`src/rtl/dip_switch_debouncer_pkg.sv`:
```
`default_nettype none
// ============================================================================
// Module   : dip_switch_debouncer_pkg
// Brief    : Shared constants for the DIP-switch input-conditioning stage.
// Revision : 1.0
// ============================================================================
package dip_switch_debouncer_pkg;

    localparam logic [7:0] C_DIP_RESET_VAL           = 8'hFF;
    localparam int         C_DEFAULT_DEBOUNCE_CYCLES = 20000;
    localparam int         C_NUM_BANKS               = 8;

endpackage : dip_switch_debouncer_pkg
`default_nettype wire

```
`src/rtl/dip_bank_debounce.sv`:
```
`default_nettype none
// ============================================================================
// Module   : dip_bank_debounce
// Brief    : One 8-bit bank: 2-flop synchronizer plus byte-granular debounce.
// Revision : 1.0
// ============================================================================
module dip_bank_debounce
    import dip_switch_debouncer_pkg::*;
#(
    parameter int DEBOUNCE_CYCLES = C_DEFAULT_DEBOUNCE_CYCLES,
    parameter int CNT_W           = 15
) (
    input  logic       clk,
    input  logic       reset,
    input  logic [7:0] raw_i,
    output logic [7:0] stable_o,
    output logic       chg_set_o
);

    localparam logic [CNT_W-1:0] C_CNT_MAX = CNT_W'(DEBOUNCE_CYCLES - 1);

    logic [7:0]       sync1_q;
    logic [7:0]       sync2_q;
    logic [7:0]       cand_q,   cand_d;
    logic [7:0]       stable_q, stable_d;
    logic [CNT_W-1:0] cnt_q,    cnt_d;
    logic             w_accept;

    always_comb begin
        cand_d   = cand_q;
        cnt_d    = cnt_q;
        stable_d = stable_q;
        w_accept = 1'b0;
        if (sync2_q == stable_q) begin
            cand_d = stable_q;
            cnt_d  = '0;
        end else if (sync2_q != cand_q) begin
            cand_d = sync2_q;
            cnt_d  = '0;
        end else if (cnt_q == C_CNT_MAX) begin
            stable_d = cand_q;
            cnt_d    = '0;
            w_accept = 1'b1;
        end else begin
            cnt_d = cnt_q + CNT_W'(1);
        end
    end

    // sync1 -> sync2 is a bare flop chain; nothing may be inserted between them.
    always_ff @(posedge clk or posedge reset) begin
        if (reset) begin
            sync1_q  <= C_DIP_RESET_VAL;
            sync2_q  <= C_DIP_RESET_VAL;
            cand_q   <= C_DIP_RESET_VAL;
            stable_q <= C_DIP_RESET_VAL;
            cnt_q    <= '0;
        end else begin
            sync1_q  <= raw_i;
            sync2_q  <= sync1_q;
            cand_q   <= cand_d;
            stable_q <= stable_d;
            cnt_q    <= cnt_d;
        end
    end

    assign stable_o  = stable_q;
    assign chg_set_o = w_accept;

endmodule : dip_bank_debounce
`default_nettype wire

```
`src/rtl/dip_switch_debouncer.sv`:
```
`default_nettype none
// ============================================================================
// Module   : dip_switch_debouncer
// Brief    : Eight debounced DIP banks with sticky change flags and level IRQ.
// Revision : 1.0
// ============================================================================
module dip_switch_debouncer
    import dip_switch_debouncer_pkg::*;
#(
    parameter int DEBOUNCE_CYCLES = C_DEFAULT_DEBOUNCE_CYCLES,
    parameter int CNT_W           = 15
) (
    input  logic       clk,
    input  logic       reset,
    input  logic [7:0] dip_raw0,
    input  logic [7:0] dip_raw1,
    input  logic [7:0] dip_raw2,
    input  logic [7:0] dip_raw3,
    input  logic [7:0] dip_raw4,
    input  logic [7:0] dip_raw5,
    input  logic [7:0] dip_raw6,
    input  logic [7:0] dip_raw7,
    output logic [7:0] dip_switch0,
    output logic [7:0] dip_switch1,
    output logic [7:0] dip_switch2,
    output logic [7:0] dip_switch3,
    output logic [7:0] dip_switch4,
    output logic [7:0] dip_switch5,
    output logic [7:0] dip_switch6,
    output logic [7:0] dip_switch7,
    input  logic [7:0] clr_changed,
    output logic [7:0] changed,
    output logic       irq
);

    logic [7:0]             w_raw    [C_NUM_BANKS];
    logic [7:0]             w_stable [C_NUM_BANKS];
    logic [C_NUM_BANKS-1:0] w_set;
    logic [C_NUM_BANKS-1:0] changed_q, changed_d;

    assign w_raw[0] = dip_raw0;
    assign w_raw[1] = dip_raw1;
    assign w_raw[2] = dip_raw2;
    assign w_raw[3] = dip_raw3;
    assign w_raw[4] = dip_raw4;
    assign w_raw[5] = dip_raw5;
    assign w_raw[6] = dip_raw6;
    assign w_raw[7] = dip_raw7;

    generate
        for (genvar b = 0; b < C_NUM_BANKS; b++) begin : g_bank
            dip_bank_debounce #(
                .DEBOUNCE_CYCLES (DEBOUNCE_CYCLES),
                .CNT_W           (CNT_W)
            ) u_bank (
                .clk       (clk),
                .reset     (reset),
                .raw_i     (w_raw[b]),
                .stable_o  (w_stable[b]),
                .chg_set_o (w_set[b])
            );
        end
    endgenerate

    // A set arriving in the same cycle as its clear must win.
    always_comb begin
        changed_d = (changed_q & ~clr_changed) | w_set;
    end

    always_ff @(posedge clk or posedge reset) begin
        if (reset) begin
            changed_q <= '0;
        end else begin
            changed_q <= changed_d;
        end
    end

    assign dip_switch0 = w_stable[0];
    assign dip_switch1 = w_stable[1];
    assign dip_switch2 = w_stable[2];
    assign dip_switch3 = w_stable[3];
    assign dip_switch4 = w_stable[4];
    assign dip_switch5 = w_stable[5];
    assign dip_switch6 = w_stable[6];
    assign dip_switch7 = w_stable[7];
    assign changed     = changed_q;
    assign irq         = |changed_q;

endmodule : dip_switch_debouncer
`default_nettype wire

```
`config.mk`:
```
export PLATFORM = ihp-sg13g2
export DESIGN_NAME = dip_switch_debouncer
export DESIGN_NICKNAME = d
export VERILOG_FILES = /design/src/rtl/dip_switch_debouncer_pkg.sv /design/src/rtl/dip_bank_debounce.sv /design/src/rtl/dip_switch_debouncer.sv
export SDC_FILE = /design/constraint.sdc
export NUM_CORES = 1
export LEC_CHECK = 0
export ABC_AREA = 1
export BUFFER_PORTS_ARGS = -buffer_cell sg13g2_buf_2
export CAP_MARGIN = 15
export CORE_ASPECT_RATIO = 2
export CORE_UTILIZATION = 40
export CTS_CLUSTER_DIAMETER = 200
export DETAILED_ROUTE_END_ITERATION = 12
export RECOVER_POWER = 50
export SYNTH_ARGS = -nofsm -noshare
export SYNTH_HDL_FRONTEND = slang
export SYNTH_HIERARCHICAL = 1
export SYNTH_SLANG_ARGS = --single-unit
export TNS_END_PERCENT = 100
```
`constraint.sdc`:
```
create_clock -name clk -period 2.45 [get_ports clk]
set_input_delay 0.49 -clock clk [delete_from_list [all_inputs] [get_ports clk]]
set_output_delay 0.49 -clock clk [all_outputs]
set_load 0.02 [all_outputs]
```
==> flow_summary.json, run 1 <==
{
  "netlist_instances": 1500,
  "wl_metal3_um": 17610,
  "rsz0062_at_grt": "no",
  "route.top_layer_used": "Metal4",
  "tap_cells": 0,
  "seq_power_share": 0.616,
  "overflow": 0,
  "drv_fanout": 0,
  "syn_avg_cell_area_sq_um": 18.88,
  "endpoint_kind": "flip-flop",
  "dp.cells": 1657,
  "min_period_over_period": 0.6561,
  "die-area_sq_um": 91780,
  "drt_iter0_markers": 456,
  "drc": 0,
  "ir_worst_vdd_mv": 7.818,
  "fin_tns_setup_ns": 0,
  "clock_skew_ns": 0.01216,
  "core-area_sq_um": 70230,
  "power_frac_comb": 0.018,
  "ctsResizeCount": 0,
  "synth_top_area_cell": "dfrbpq_1",
  "crit_fanout": 5,
  "grt_usage": 0.06408,
  "wire_per_inst_um": 25.76,
  "wl_metal2_um": 25900,
  "ctsRootBufferMaster": "buf_16",
  "first_pass_iters": 5,
  "start_kind": "flip-flop",
  "cts_setup_buffers": 0,
  "grt_max_degree": 9,
  "fp.dieW_um": 223.1,
  "min_path_type": "reg -> reg",
  "gp_congestion": 0.5248,
  "worstSkewPairLatency_ns": 0.28,
  "wl_metal4_um": 629,
  "cap_violations": 0,
  "syn_to_final_growth_pct": 13.88,
  "antenna_found_initial": 0,
  "wl_um": 44150,
  "cp_data_required_time_ns": 2.61,
  "cts_sinks": 384,
  "clock.fmax_mhz": 622.1,
  "finish.net_count": 1790,
  "vias": 10080,
  "cts_made_buffers": 57,
  "drive_gt1_frac": 0.1482,
  "synth_cell_types": 27,
  "setup_viol": 0,
  "stdcell_count": 1714,
  "power.leakage_uw": 2.559,
  "synthesis.nets": 1574,
  "p_per_area_nw_per_um2": 432.8,
  "ys_ff_latch": 384,
  "core.rowCount": 99,
  "drv_slew": 0,
  "arrival_ns": 1.77,
  "max-slew-margin-rel": 0.8811,
  "yosys-top-cells-area": "dfrbpq_1, inv_1, nor2_1",
  "clkPwrFrac": 0.366,
  "initial_core_util": 0.4032,
  "synth.top_cell.area_share": 0.6643,
  "p_switching_uw": 1937,
  "clockBufferDepth": 3,
  "hold_violations": 0,
  "ant_nets": 0,
  "status": "completed",
  "die_h_um": 411.3,
  "diodes": 0,
  "vias_per_cell": 5.879,
  "clk_pin_slew_ns": 0.02,
  "grt_pass1_wl_um": 69790,
  "ys_seq_area_frac": 0.6643,
  "dp.final_hpwl_um": 34310,
  "cts_tree": "built",
  "crit_type": "reg -> reg",
  "io_pins": 147,
  "worst-slew-pin-transition_ns": 0.2982,
  "cts.hold.buffers_added": 0,
  "swShare": 0.1388,
  "fin_crit_ns": 1.607,
  "fillerInstances": 4016,
  "netlist_area_sq_um": 28320,
  "portBuffers": 146,
  "yosys_warnings": 11,
  "h-tree-depth": 3,
  "first_global_vias": 10450,
  "p_int_uw": 12020
}
synthesized netlist by cell type:
cell and count:
o21ai_1 71, nand2_1 117, nor2b_1 7, and4_1 1, nor3_2 24, nor4_1 23, nand2_2 22, nor2_1 145
dfrbpq_1 384, buf_1 71, inv_4 5, nor2b_2 8, nand2b_2 7, inv_1 291, buf_4 1, nand4_1 37
xnor2_1 65, nand2b_1 2, nor2_2 2, a221oi_1 7, xor2_1 43, inv_2 12, nand3b_1 7, a21oi_1 35
nor3_1 87, nand3_1 25, and2_1 1
flip-flops by register name, summed over array words and instances (netlist names):
name                    cells
g_bank.u_bank/cnt_q       120
changed                     8
g_bank.u_bank/sync1_q      64
g_bank.u_bank/cand_q       64
g_bank.u_bank/sync2_q      64
g_bank.u_bank/stable_o     64
cell families (layout without fill, tap and decap cells):
group | after synthesis | after routing | share of synthesized area
buffers and inverters | 380 | 594 | 0.07964
and+or+nand+nor | 515 | 515 | 0.1632
xor gates and xnor gates | 108 | 108 | 0.05536
DFF | 384 | 384 | 0.6643
AOI/OAI and AO/OA | 113 | 113 | 0.03754
final cells by class:
| class | count | area [sq um] | area share |
|---|---|---|---|
| multi-input cells | 736 | 7252 | 0.2249 |
| flip-flops and latches | 384 | 18810 | 0.5833 |
| inverters | 308 | 1724 | 0.05345 |
| clock buffers | 57 | 2586 | 0.08017 |
| repair buffers | 229 | 1876 | 0.05817 |
layout by cell type, fill, tap and decap left out, drive strengths merged:
master and count:
nand2b 9, a21oi 35, nand2 139, xor2 43, inv 308, buf 286, a221oi 7, o21ai 71
xnor2 65, nor4 23, nor3 111, nand3 25, nand4 37, nand3b 7, nor2 147, and2 1
nor2b 15, dfrbpq 384, and4 1
path summary, 6_finish.rpt:
kind,cells past startpoint,slack (ns),end,from
setup / recovery,9,0.84,g_bank[3].u_bank/cnt_q[14]$_DFF_PP0_,g_bank[3].u_bank/cnt_q[0]$_DFF_PP0_
hold / removal,0,0.19,g_bank[2].u_bank/sync2_q[7]$_DFF_PP1_,g_bank[2].u_bank/sync1_q[7]$_DFF_PP1_
setup reg to reg,9,0.84,g_bank[3].u_bank/cnt_q[14]$_DFF_PP0_,g_bank[3].u_bank/cnt_q[0]$_DFF_PP0_
hold reg to reg,0,0.19,g_bank[2].u_bank/sync2_q[7]$_DFF_PP1_,g_bank[2].u_bank/sync1_q[7]$_DFF_PP1_
max in group asynchronous,5,1.07,g_bank[3].u_bank/stable_o[2]$_DFFE_PP1P_,reset
min in group asynchronous,2,0.53,g_bank[1].u_bank/cnt_q[10]$_DFF_PP0_,reset
metrics by stage:
stage                       util  hold slack, ns  power (uW)  area [sq um]  setup slack (ns)
after floorplan                -          0.1836        8811         28320            0.9310
after global placement    0.4232          0.1837        8906         29720            0.8407
after detailed placement  0.4232          0.1842        8914         29720            0.7849
after CTS                 0.4600          0.1807       14060         32310            0.8557
after global routing      0.4592          0.1848       14300         32250            0.6999
final                     0.4592          0.1869       13960         32250            0.8426
worst max-delay path, cell delays in order, from the launching register on:
cell	delay, ns
dfrbpq_1	0.21
nand2_2	0.08
nor3_2	0.18
nand4_1	0.23
nor3_2	0.18
nand3_1	0.19
nor3_2	0.19
nand2_2	0.10
nand2b_2	0.04
nor2b_2	0.09
power groups by stage:
| stage | clock network, uW | logic, uW | registers, uW |
|---|---|---|---|
| after floorplan | 0 | 162 | 8650 |
| after global placement | 0 | 251 | 8650 |
| after detailed placement | 0 | 256 | 8660 |
| after CTS | 5200 | 258 | 8600 |
| after global routing | 5420 | 280 | 8610 |
| final | 5110 | 248 | 8600 |
per-layer routing:
metal,global-route usage,vias up
Metal5,0,-
Metal4,0.0001839,0
Metal3,0.09116,125
Metal2,0.1715,4550
Metal1,-,5401
No activity file was read; power rests on OpenSTA's default activity.
==> run 2, diff against run 1 <==
Clock period 2.45 ns to 1.45 ns, I/O delays scaled along.
==> run 2 against run 1 <==
Utilization up 0.79 points. Power rose by 69%. Clock power is 70% higher. Non-clock buffer count grew 55. Cell area increased by 1.7%. Sequential power rose by 69%. Register-to-register slack got worse by 0.78 ns. Largest power group unchanged.
==> flow_summary.json, run 2 (synthesized netlist as in run 1, its figures left out) <==
{
  "final_cell_mix": "dfrbpq_1, inv_1, nor2_1, buf_2, buf_1",
  "hold_violations": 0,
  "overflow": 0,
  "status": "completed",
  "regToRegEndpoint": "g_bank[5].u_bank/cnt_q[14]$_DFF_PP0_",
  "clkPwrFrac": 0.367,
  "clock_skew_ns": 0.008481,
  "fin_crit_ns": 1.387,
  "fp.dieW_um": 223.1,
  "crit_type": "reg -> reg",
  "wire_per_inst_um": 25.37,
  "crit_fanout": 4,
  "drive_gt1_frac": 0.1679,
  "cts_made_buffers": 57,
  "clock.fmax_mhz": 721.0,
  "postPlaceCellArea_sq_um": 30140,
  "final_common_cell": "dfrbpq_1",
  "clockBufferDepth": 3,
  "swShare": 0.1402,
  "dp.final_hpwl_um": 34610,
  "ant_nets": 0,
  "critPathLaunch": "g_bank[5].u_bank/cnt_q[0]$_DFF_PP0_",
  "die_h_um": 411.3,
  "arrival_ns": 1.55,
  "antenna_found_initial": 0,
  "cap_violations": 0,
  "core.rowCount": 99,
  "min_period_over_period": 0.9565,
  "largest_reg_flops": 120,
  "endpoint_kind": "flip-flop",
  "cp_data_required_time_ns": 1.61,
  "ir_worst_vdd_mv": 7.304,
  "min_path_type": "in -> reg",
  "diodes": 0,
  "crit_chain": "nand2_2 -> nor3_2 -> nand4_1 -> nor3_2 -> nand3_1 -> nor3_2 -> nand2_2 -> nand2b_2 -> nor2b_2",
  "vias_per_cell": 5.774,
  "grt_usage": 0.06533,
  "wl_um": 44880,
  "worstSkewPairLatency_ns": 0.28,
  "power_frac_comb": 0.018,
  "cts_tree": "built",
  "stdcell_count": 1769,
  "dp.cells": 1688,
  "p_int_uw": 20310,
  "initial_core_util": 0.4032,
  "p_per_area_nw_per_um2": 720.4,
  "grt_pass1_wl_um": 71700,
  "first_global_vias": 10710,
  "power.leakage_uw": 2.534,
  "slowest_delay_ns": 0.19,
  "cts_sinks": 384,
  "grt_max_degree": 9,
  "worst-slew-pin-transition_ns": 0.3750,
  "clk_pin_slew_ns": 0.02,
  "crit_slowest_cell": "dfrbpq_2",
  "core-area_sq_um": 70230,
  "drt_iter0_markers": 404,
  "gp_congestion": 0.5352,
  "r2r-start": "g_bank[5].u_bank/cnt_q[0]$_DFF_PP0_",
  "io_pins": 147,
  "drv_fanout": 0,
  "h-tree-depth": 3,
  "ctsRootBufferMaster": "buf_16",
  "hold_slack_ns": 0.1190,
  "finish.net_count": 1845,
  "top_register": "g_bank.u_bank/cnt_q",
  "crit_end": "g_bank[5].u_bank/cnt_q[14]$_DFF_PP0_",
  "portBuffers": 146,
  "p_switching_uw": 3313,
  "final_area_sq_um": 32800,
  "seq_power_share": 0.615,
  "reg2reg_depth": 9,
  "tap_cells": 0,
  "critPathMostFrequentCell": "nor3_2",
  "first_pass_iters": 4,
  "start_kind": "flip-flop",
  "die-area_sq_um": 91780,
  "reg2reg_slack_ns": 0.06,
  "syn_to_final_growth_pct": 15.83,
  "setup_viol": 0,
  "drc": 0,
  "fillerInstances": 4019,
  "vias": 10210,
  "cts.hold.buffers_added": 0,
  "max-slew-margin-rel": 0.8504,
  "drv_slew": 0,
  "rsz0062_at_grt": "yes"
}
[run 2: changes by cell type in the layout (fill, tap and decap cells not counted)]
cell,delta
buf_8,+3
buf_2,+26
buf_1,+25
nor4_2,+3
inv_2,+3
dfrbpq_1,-7
inv_1,-3
buf_4,+1
dfrbpq_2,+7
nor4_1,-3
[run 2: layer usage]
layer	part of all wire	vias up	wire length [um]	GRT usage
Metal1	-	5522	-	-
Metal2	0.60	4583	26890	0.1776
Metal3	0.39	109	17460	0.09086
Metal4	0.012	0	534	0
Metal5	0	-	0	0
[run 2: power by group through the flow]
| stage | clock [uW] | combinational (uW) | sequential [uW] |
|---|---|---|---|
| 3_5_place_dp | 0 | 460 | 14600 |
| 6_report | 8680 | 428 | 14500 |
| 2_1_floorplan | 0 | 274 | 14600 |
| 3_3_place_gp | 0 | 453 | 14600 |
| 4_1_cts | 8830 | 462 | 14500 |
| 5_1_grt | 9180 | 479 | 14500 |
[run 2: layout make-up]
cell class | instances | area (sq um) | area share
flip-flops and latches | 384 | 18820 | 0.5739
inverters | 308 | 1729 | 0.05271
repair buffers | 284 | 2379 | 0.07252
clock buffers | 57 | 2586 | 0.07882
multi-input cells | 736 | 7285 | 0.2221
[run 2: timing repair]
item | in CTS | in global routing
setup buffers | 0 | 24
resized for setup | 0 | 18
setup endpoints to repair | 0 | 41
[run 2: worst max-delay path, delay by kind of cell (launching register included)]
family | cells | cell delay (ns)
flip-flops | 1 | 0.19
AND/OR/NAND/NOR | 9 | 1.07
[run 2: how the worst min path moves through the flow]
| stage | from | end | slack, ns | depth (start not counted) |
|---|---|---|---|---|
| after global routing | dip_raw7[0] | g_bank[7].u_bank/sync1_q[0]$_DFF_PP1_ | 0.05 | 2 |
| final | dip_raw4[6] | g_bank[4].u_bank/sync1_q[6]$_DFF_PP1_ | 0.12 | 2 |
| after detailed placement | g_bank[3].u_bank/sync1_q[2]$_DFF_PP1_ | g_bank[3].u_bank/sync2_q[2]$_DFF_PP1_ | 0.18 | 0 |
| after CTS | dip_raw2[0] | g_bank[2].u_bank/sync1_q[0]$_DFF_PP1_ | 0.07 | 2 |
| after global placement | g_bank[2].u_bank/sync1_q[6]$_DFF_PP1_ | g_bank[2].u_bank/sync2_q[6]$_DFF_PP1_ | 0.18 | 0 |
| after floorplan | g_bank[0].u_bank/sync1_q[0]$_DFF_PP1_ | g_bank[0].u_bank/sync2_q[0]$_DFF_PP1_ | 0.18 | 0 |
[run 2: metrics by stage]
stage / setup slack (ns) / utilization / TNS [ns] / total power (uW)
global placement: 0.1102 / 0.4292 / 0 / 15080
floorplan: 0.1310 / - / 0 / 14890
detailed placement: 0.06778 / 0.4292 / 0 / 15090
finish: 0.06312 / 0.4670 / 0 / 23630
CTS: 0.03720 / 0.4660 / 0 / 23820
global route: -0.04837 / 0.4670 / -0.1345 / 24200
==> run 3, diff against run 2 <==
Clock period 1.45 ns to 1.1 ns, I/O delays scaled along.
==> run 3 against run 2 <==
The flow now finishes with violations (negative setup slack). Clock power grew 32%. Cell area grew 16%. Sequential share of layout area shrank 7.8 points. Critical path type unchanged. Critical endpoint is now g_bank[6].u_bank/cnt_q[14]$_DFF_PP0_.
==> flow_summary.json, run 3 (synthesized netlist as in run 1, its figures left out) <==
{
  "drv_slew": 0,
  "max-slew-margin-rel": 0.9051,
  "worstSkewPairLatency_ns": 0.28,
  "p_int_uw": 26910,
  "h-tree-depth": 3,
  "cp.depth": 9,
  "wl_um": 51360,
  "clockBufferDepth": 3,
  "first_global_vias": 12050,
  "grt_max_degree": 9,
  "swShare": 0.1430,
  "ir_worst_vdd_mv": 28.28,
  "cts_made_buffers": 57,
  "design_power_total_uw": 31400,
  "multi_input_area_sq_um": 8453,
  "crit_fanout": 2,
  "r2r-start": "g_bank[6].u_bank/sync2_q[4]$_DFF_PP1_",
  "grt_pass1_wl_um": 79740,
  "crit_family": "simple AND/OR/NAND/NOR gates",
  "crit_end": "g_bank[6].u_bank/cnt_q[14]$_DFF_PP0_",
  "regArea_sq_um": 18880,
  "wire_per_inst_um": 23.78,
  "drc": 0,
  "worst_slack_ns": -0.2005,
  "final_common_cell": "buf_1",
  "setup_viol": 149,
  "status": "finished, violations left",
  "io_pins": 147,
  "clk_pin_slew_ns": 0.02,
  "first_pass_iters": 4,
  "core.rowCount": 99,
  "min_period_over_period": 1.182,
  "cap_violations": 0,
  "final_cell_mix": "buf_1, dfrbpq_1, inv_1, buf_2, nor3_2",
  "power.leakage_uw": 2.279,
  "wl_metal3_um": 18440,
  "core-area_sq_um": 70230,
  "wl_metal2_um": 31910,
  "tap_cells": 0,
  "rsz0062_at_grt": "yes",
  "start_kind": "flip-flop",
  "overflow": 0,
  "endpoint_kind": "flip-flop",
  "regToRegEndpoint": "g_bank[6].u_bank/cnt_q[14]$_DFF_PP0_",
  "power_frac_comb": 0.024,
  "initial_core_util": 0.4032,
  "crit_type": "reg -> reg",
  "die-area_sq_um": 91780,
  "final_util": 0.5415,
  "ctsRootBufferMaster": "buf_16",
  "cts_tree": "built",
  "reg2reg_depth": 9,
  "crit_slowest_cell": "dfrbpq_2",
  "diodes": 0,
  "seq_power_share": 0.610,
  "p_per_area_nw_per_um2": 825.6,
  "arrival_ns": 1.46,
  "worst-slew-pin-transition_ns": 0.2380,
  "fp.dieW_um": 223.1,
  "clock.fmax_mhz": 768.9,
  "critPathBufInv": 2,
  "vias_per_cell": 5.381,
  "cts_sinks": 384,
  "hold_violations": 0,
  "dp.final_hpwl_um": 37210,
  "p_switching_uw": 4490,
  "drt_iter0_markers": 443,
  "drive_gt1_frac": 0.3088,
  "critPathLaunch": "g_bank[6].u_bank/sync2_q[4]$_DFF_PP1_",
  "ant_nets": 0,
  "vias": 11620,
  "die_h_um": 411.3,
  "violations": "negative setup slack",
  "dp_slack_ns": -0.2066,
  "wl_metal4_um": 1005,
  "finish.net_count": 2236,
  "syn_to_final_growth_pct": 34.30,
  "largest_reg_flops": 120,
  "crit_chain": "xnor2_1 -> nand4_1 -> nor4_2 -> nand2_2 -> buf_8 -> nor2_2 -> buf_1 -> nand2_2 -> nor2b_2",
  "fin_crit_ns": 1.301,
  "clock_skew_ns": 0.005701,
  "fillerInstances": 3759,
  "grt_usage": 0.07291,
  "slowest_delay_ns": 0.19,
  "min_path_type": "in -> reg",
  "drv_fanout": 0,
  "cp_data_required_time_ns": 1.26,
  "reg2reg_slack_ns": -0.20,
  "portBuffers": 146,
  "clkPwrFrac": 0.366,
  "antenna_found_initial": 0,
  "top_register": "g_bank.u_bank/cnt_q",
  "critPathMostFrequentCell": "nand2_2",
  "gp_congestion": 0.5297
}
[run 3: changes by cell type in the layout (fill, tap and decap cells not counted), moves of 17 or more]
cell,before,now
nor3_2,24,97
nor3_1,87,14
buf_1,136,438
inv_2,14,43
buf_2,144,178
nor2_1,145,84
nand2_1,117,69
inv_1,289,238
buf_8,3,39
dfrbpq_1,377,348
inv_4,5,22
dfrbpq_2,7,36
nor2_2,2,63
nand2_2,22,70
[run 3: worst min path at each step]
stage	start	endpoint	slack, ns	cells after the start
after global placement	g_bank[3].u_bank/sync1_q[5]$_DFF_PP1_	g_bank[3].u_bank/sync2_q[5]$_DFF_PP1_	0.18	0
after CTS	dip_raw7[6]	g_bank[7].u_bank/sync1_q[6]$_DFF_PP1_	0.0005	2
after global routing	dip_raw2[3]	g_bank[2].u_bank/sync1_q[3]$_DFF_PP1_	0.0001	2
after detailed placement	g_bank[1].u_bank/sync1_q[1]$_DFF_PP1_	g_bank[1].u_bank/sync2_q[1]$_DFF_PP1_	0.18	0
after floorplan	g_bank[0].u_bank/sync1_q[2]$_DFF_PP1_	g_bank[0].u_bank/sync2_q[2]$_DFF_PP1_	0.18	0
final	dip_raw4[0]	g_bank[4].u_bank/sync1_q[0]$_DFF_PP1_	0.05	2
[run 3: power by group through the flow]
stage / Clock, uW / Combinational (uW) / Sequential (uW)
floorplan: 0 / 365 / 19300
global placement: 0 / 722 / 19300
detailed placement: 0 / 732 / 19300
CTS: 11600 / 781 / 19200
global route: 12100 / 837 / 19200
finish: 11500 / 754 / 19200
[run 3: area by class of cell]
cell class	instances	share of cell area
timing repair buffer	675	0.1625
inverter	308	0.05095
clock buffer	57	0.06798
sequential	384	0.4963
multi-input combinational	736	0.2223
[run 3: timing repair]
action | 4_1_cts | 5_1_grt
resized for setup | 273 | 172
pin swaps | 69 | 76
hold endpoints to repair | 3 | 9
setup endpoints to repair | 180 | 190
setup buffers | 123 | 34
hold buffers | 3 | 9
[run 3: routing by layer]
layer   vias to the layer above  share of wire  GRT usage
Metal5                        -              0          0
Metal4                        0          0.020  0.0007357
Metal1                     6319              -          -
Metal3                      185           0.36    0.09450
Metal2                     5119           0.62     0.2058
[run 3: metrics by stage]
| step | cell area [sq um] | instances | hold slack (ns) | TNS [ns] |
|---|---|---|---|---|
| 2_1_floorplan | 28440 | 1500 | 0.1836 | -2.881 |
| 5_1_grt | 38030 | 2160 | 0.0001097 | -29.49 |
| 4_1_cts | 37230 | 2138 | 0.0004612 | -9.346 |
| 3_3_place_gp | 32620 | 1979 | 0.1846 | -8.732 |
| 3_5_place_dp | 32620 | 1979 | 0.1842 | -16.10 |
| 6_report | 38030 | 2160 | 0.04881 | -13.68 |
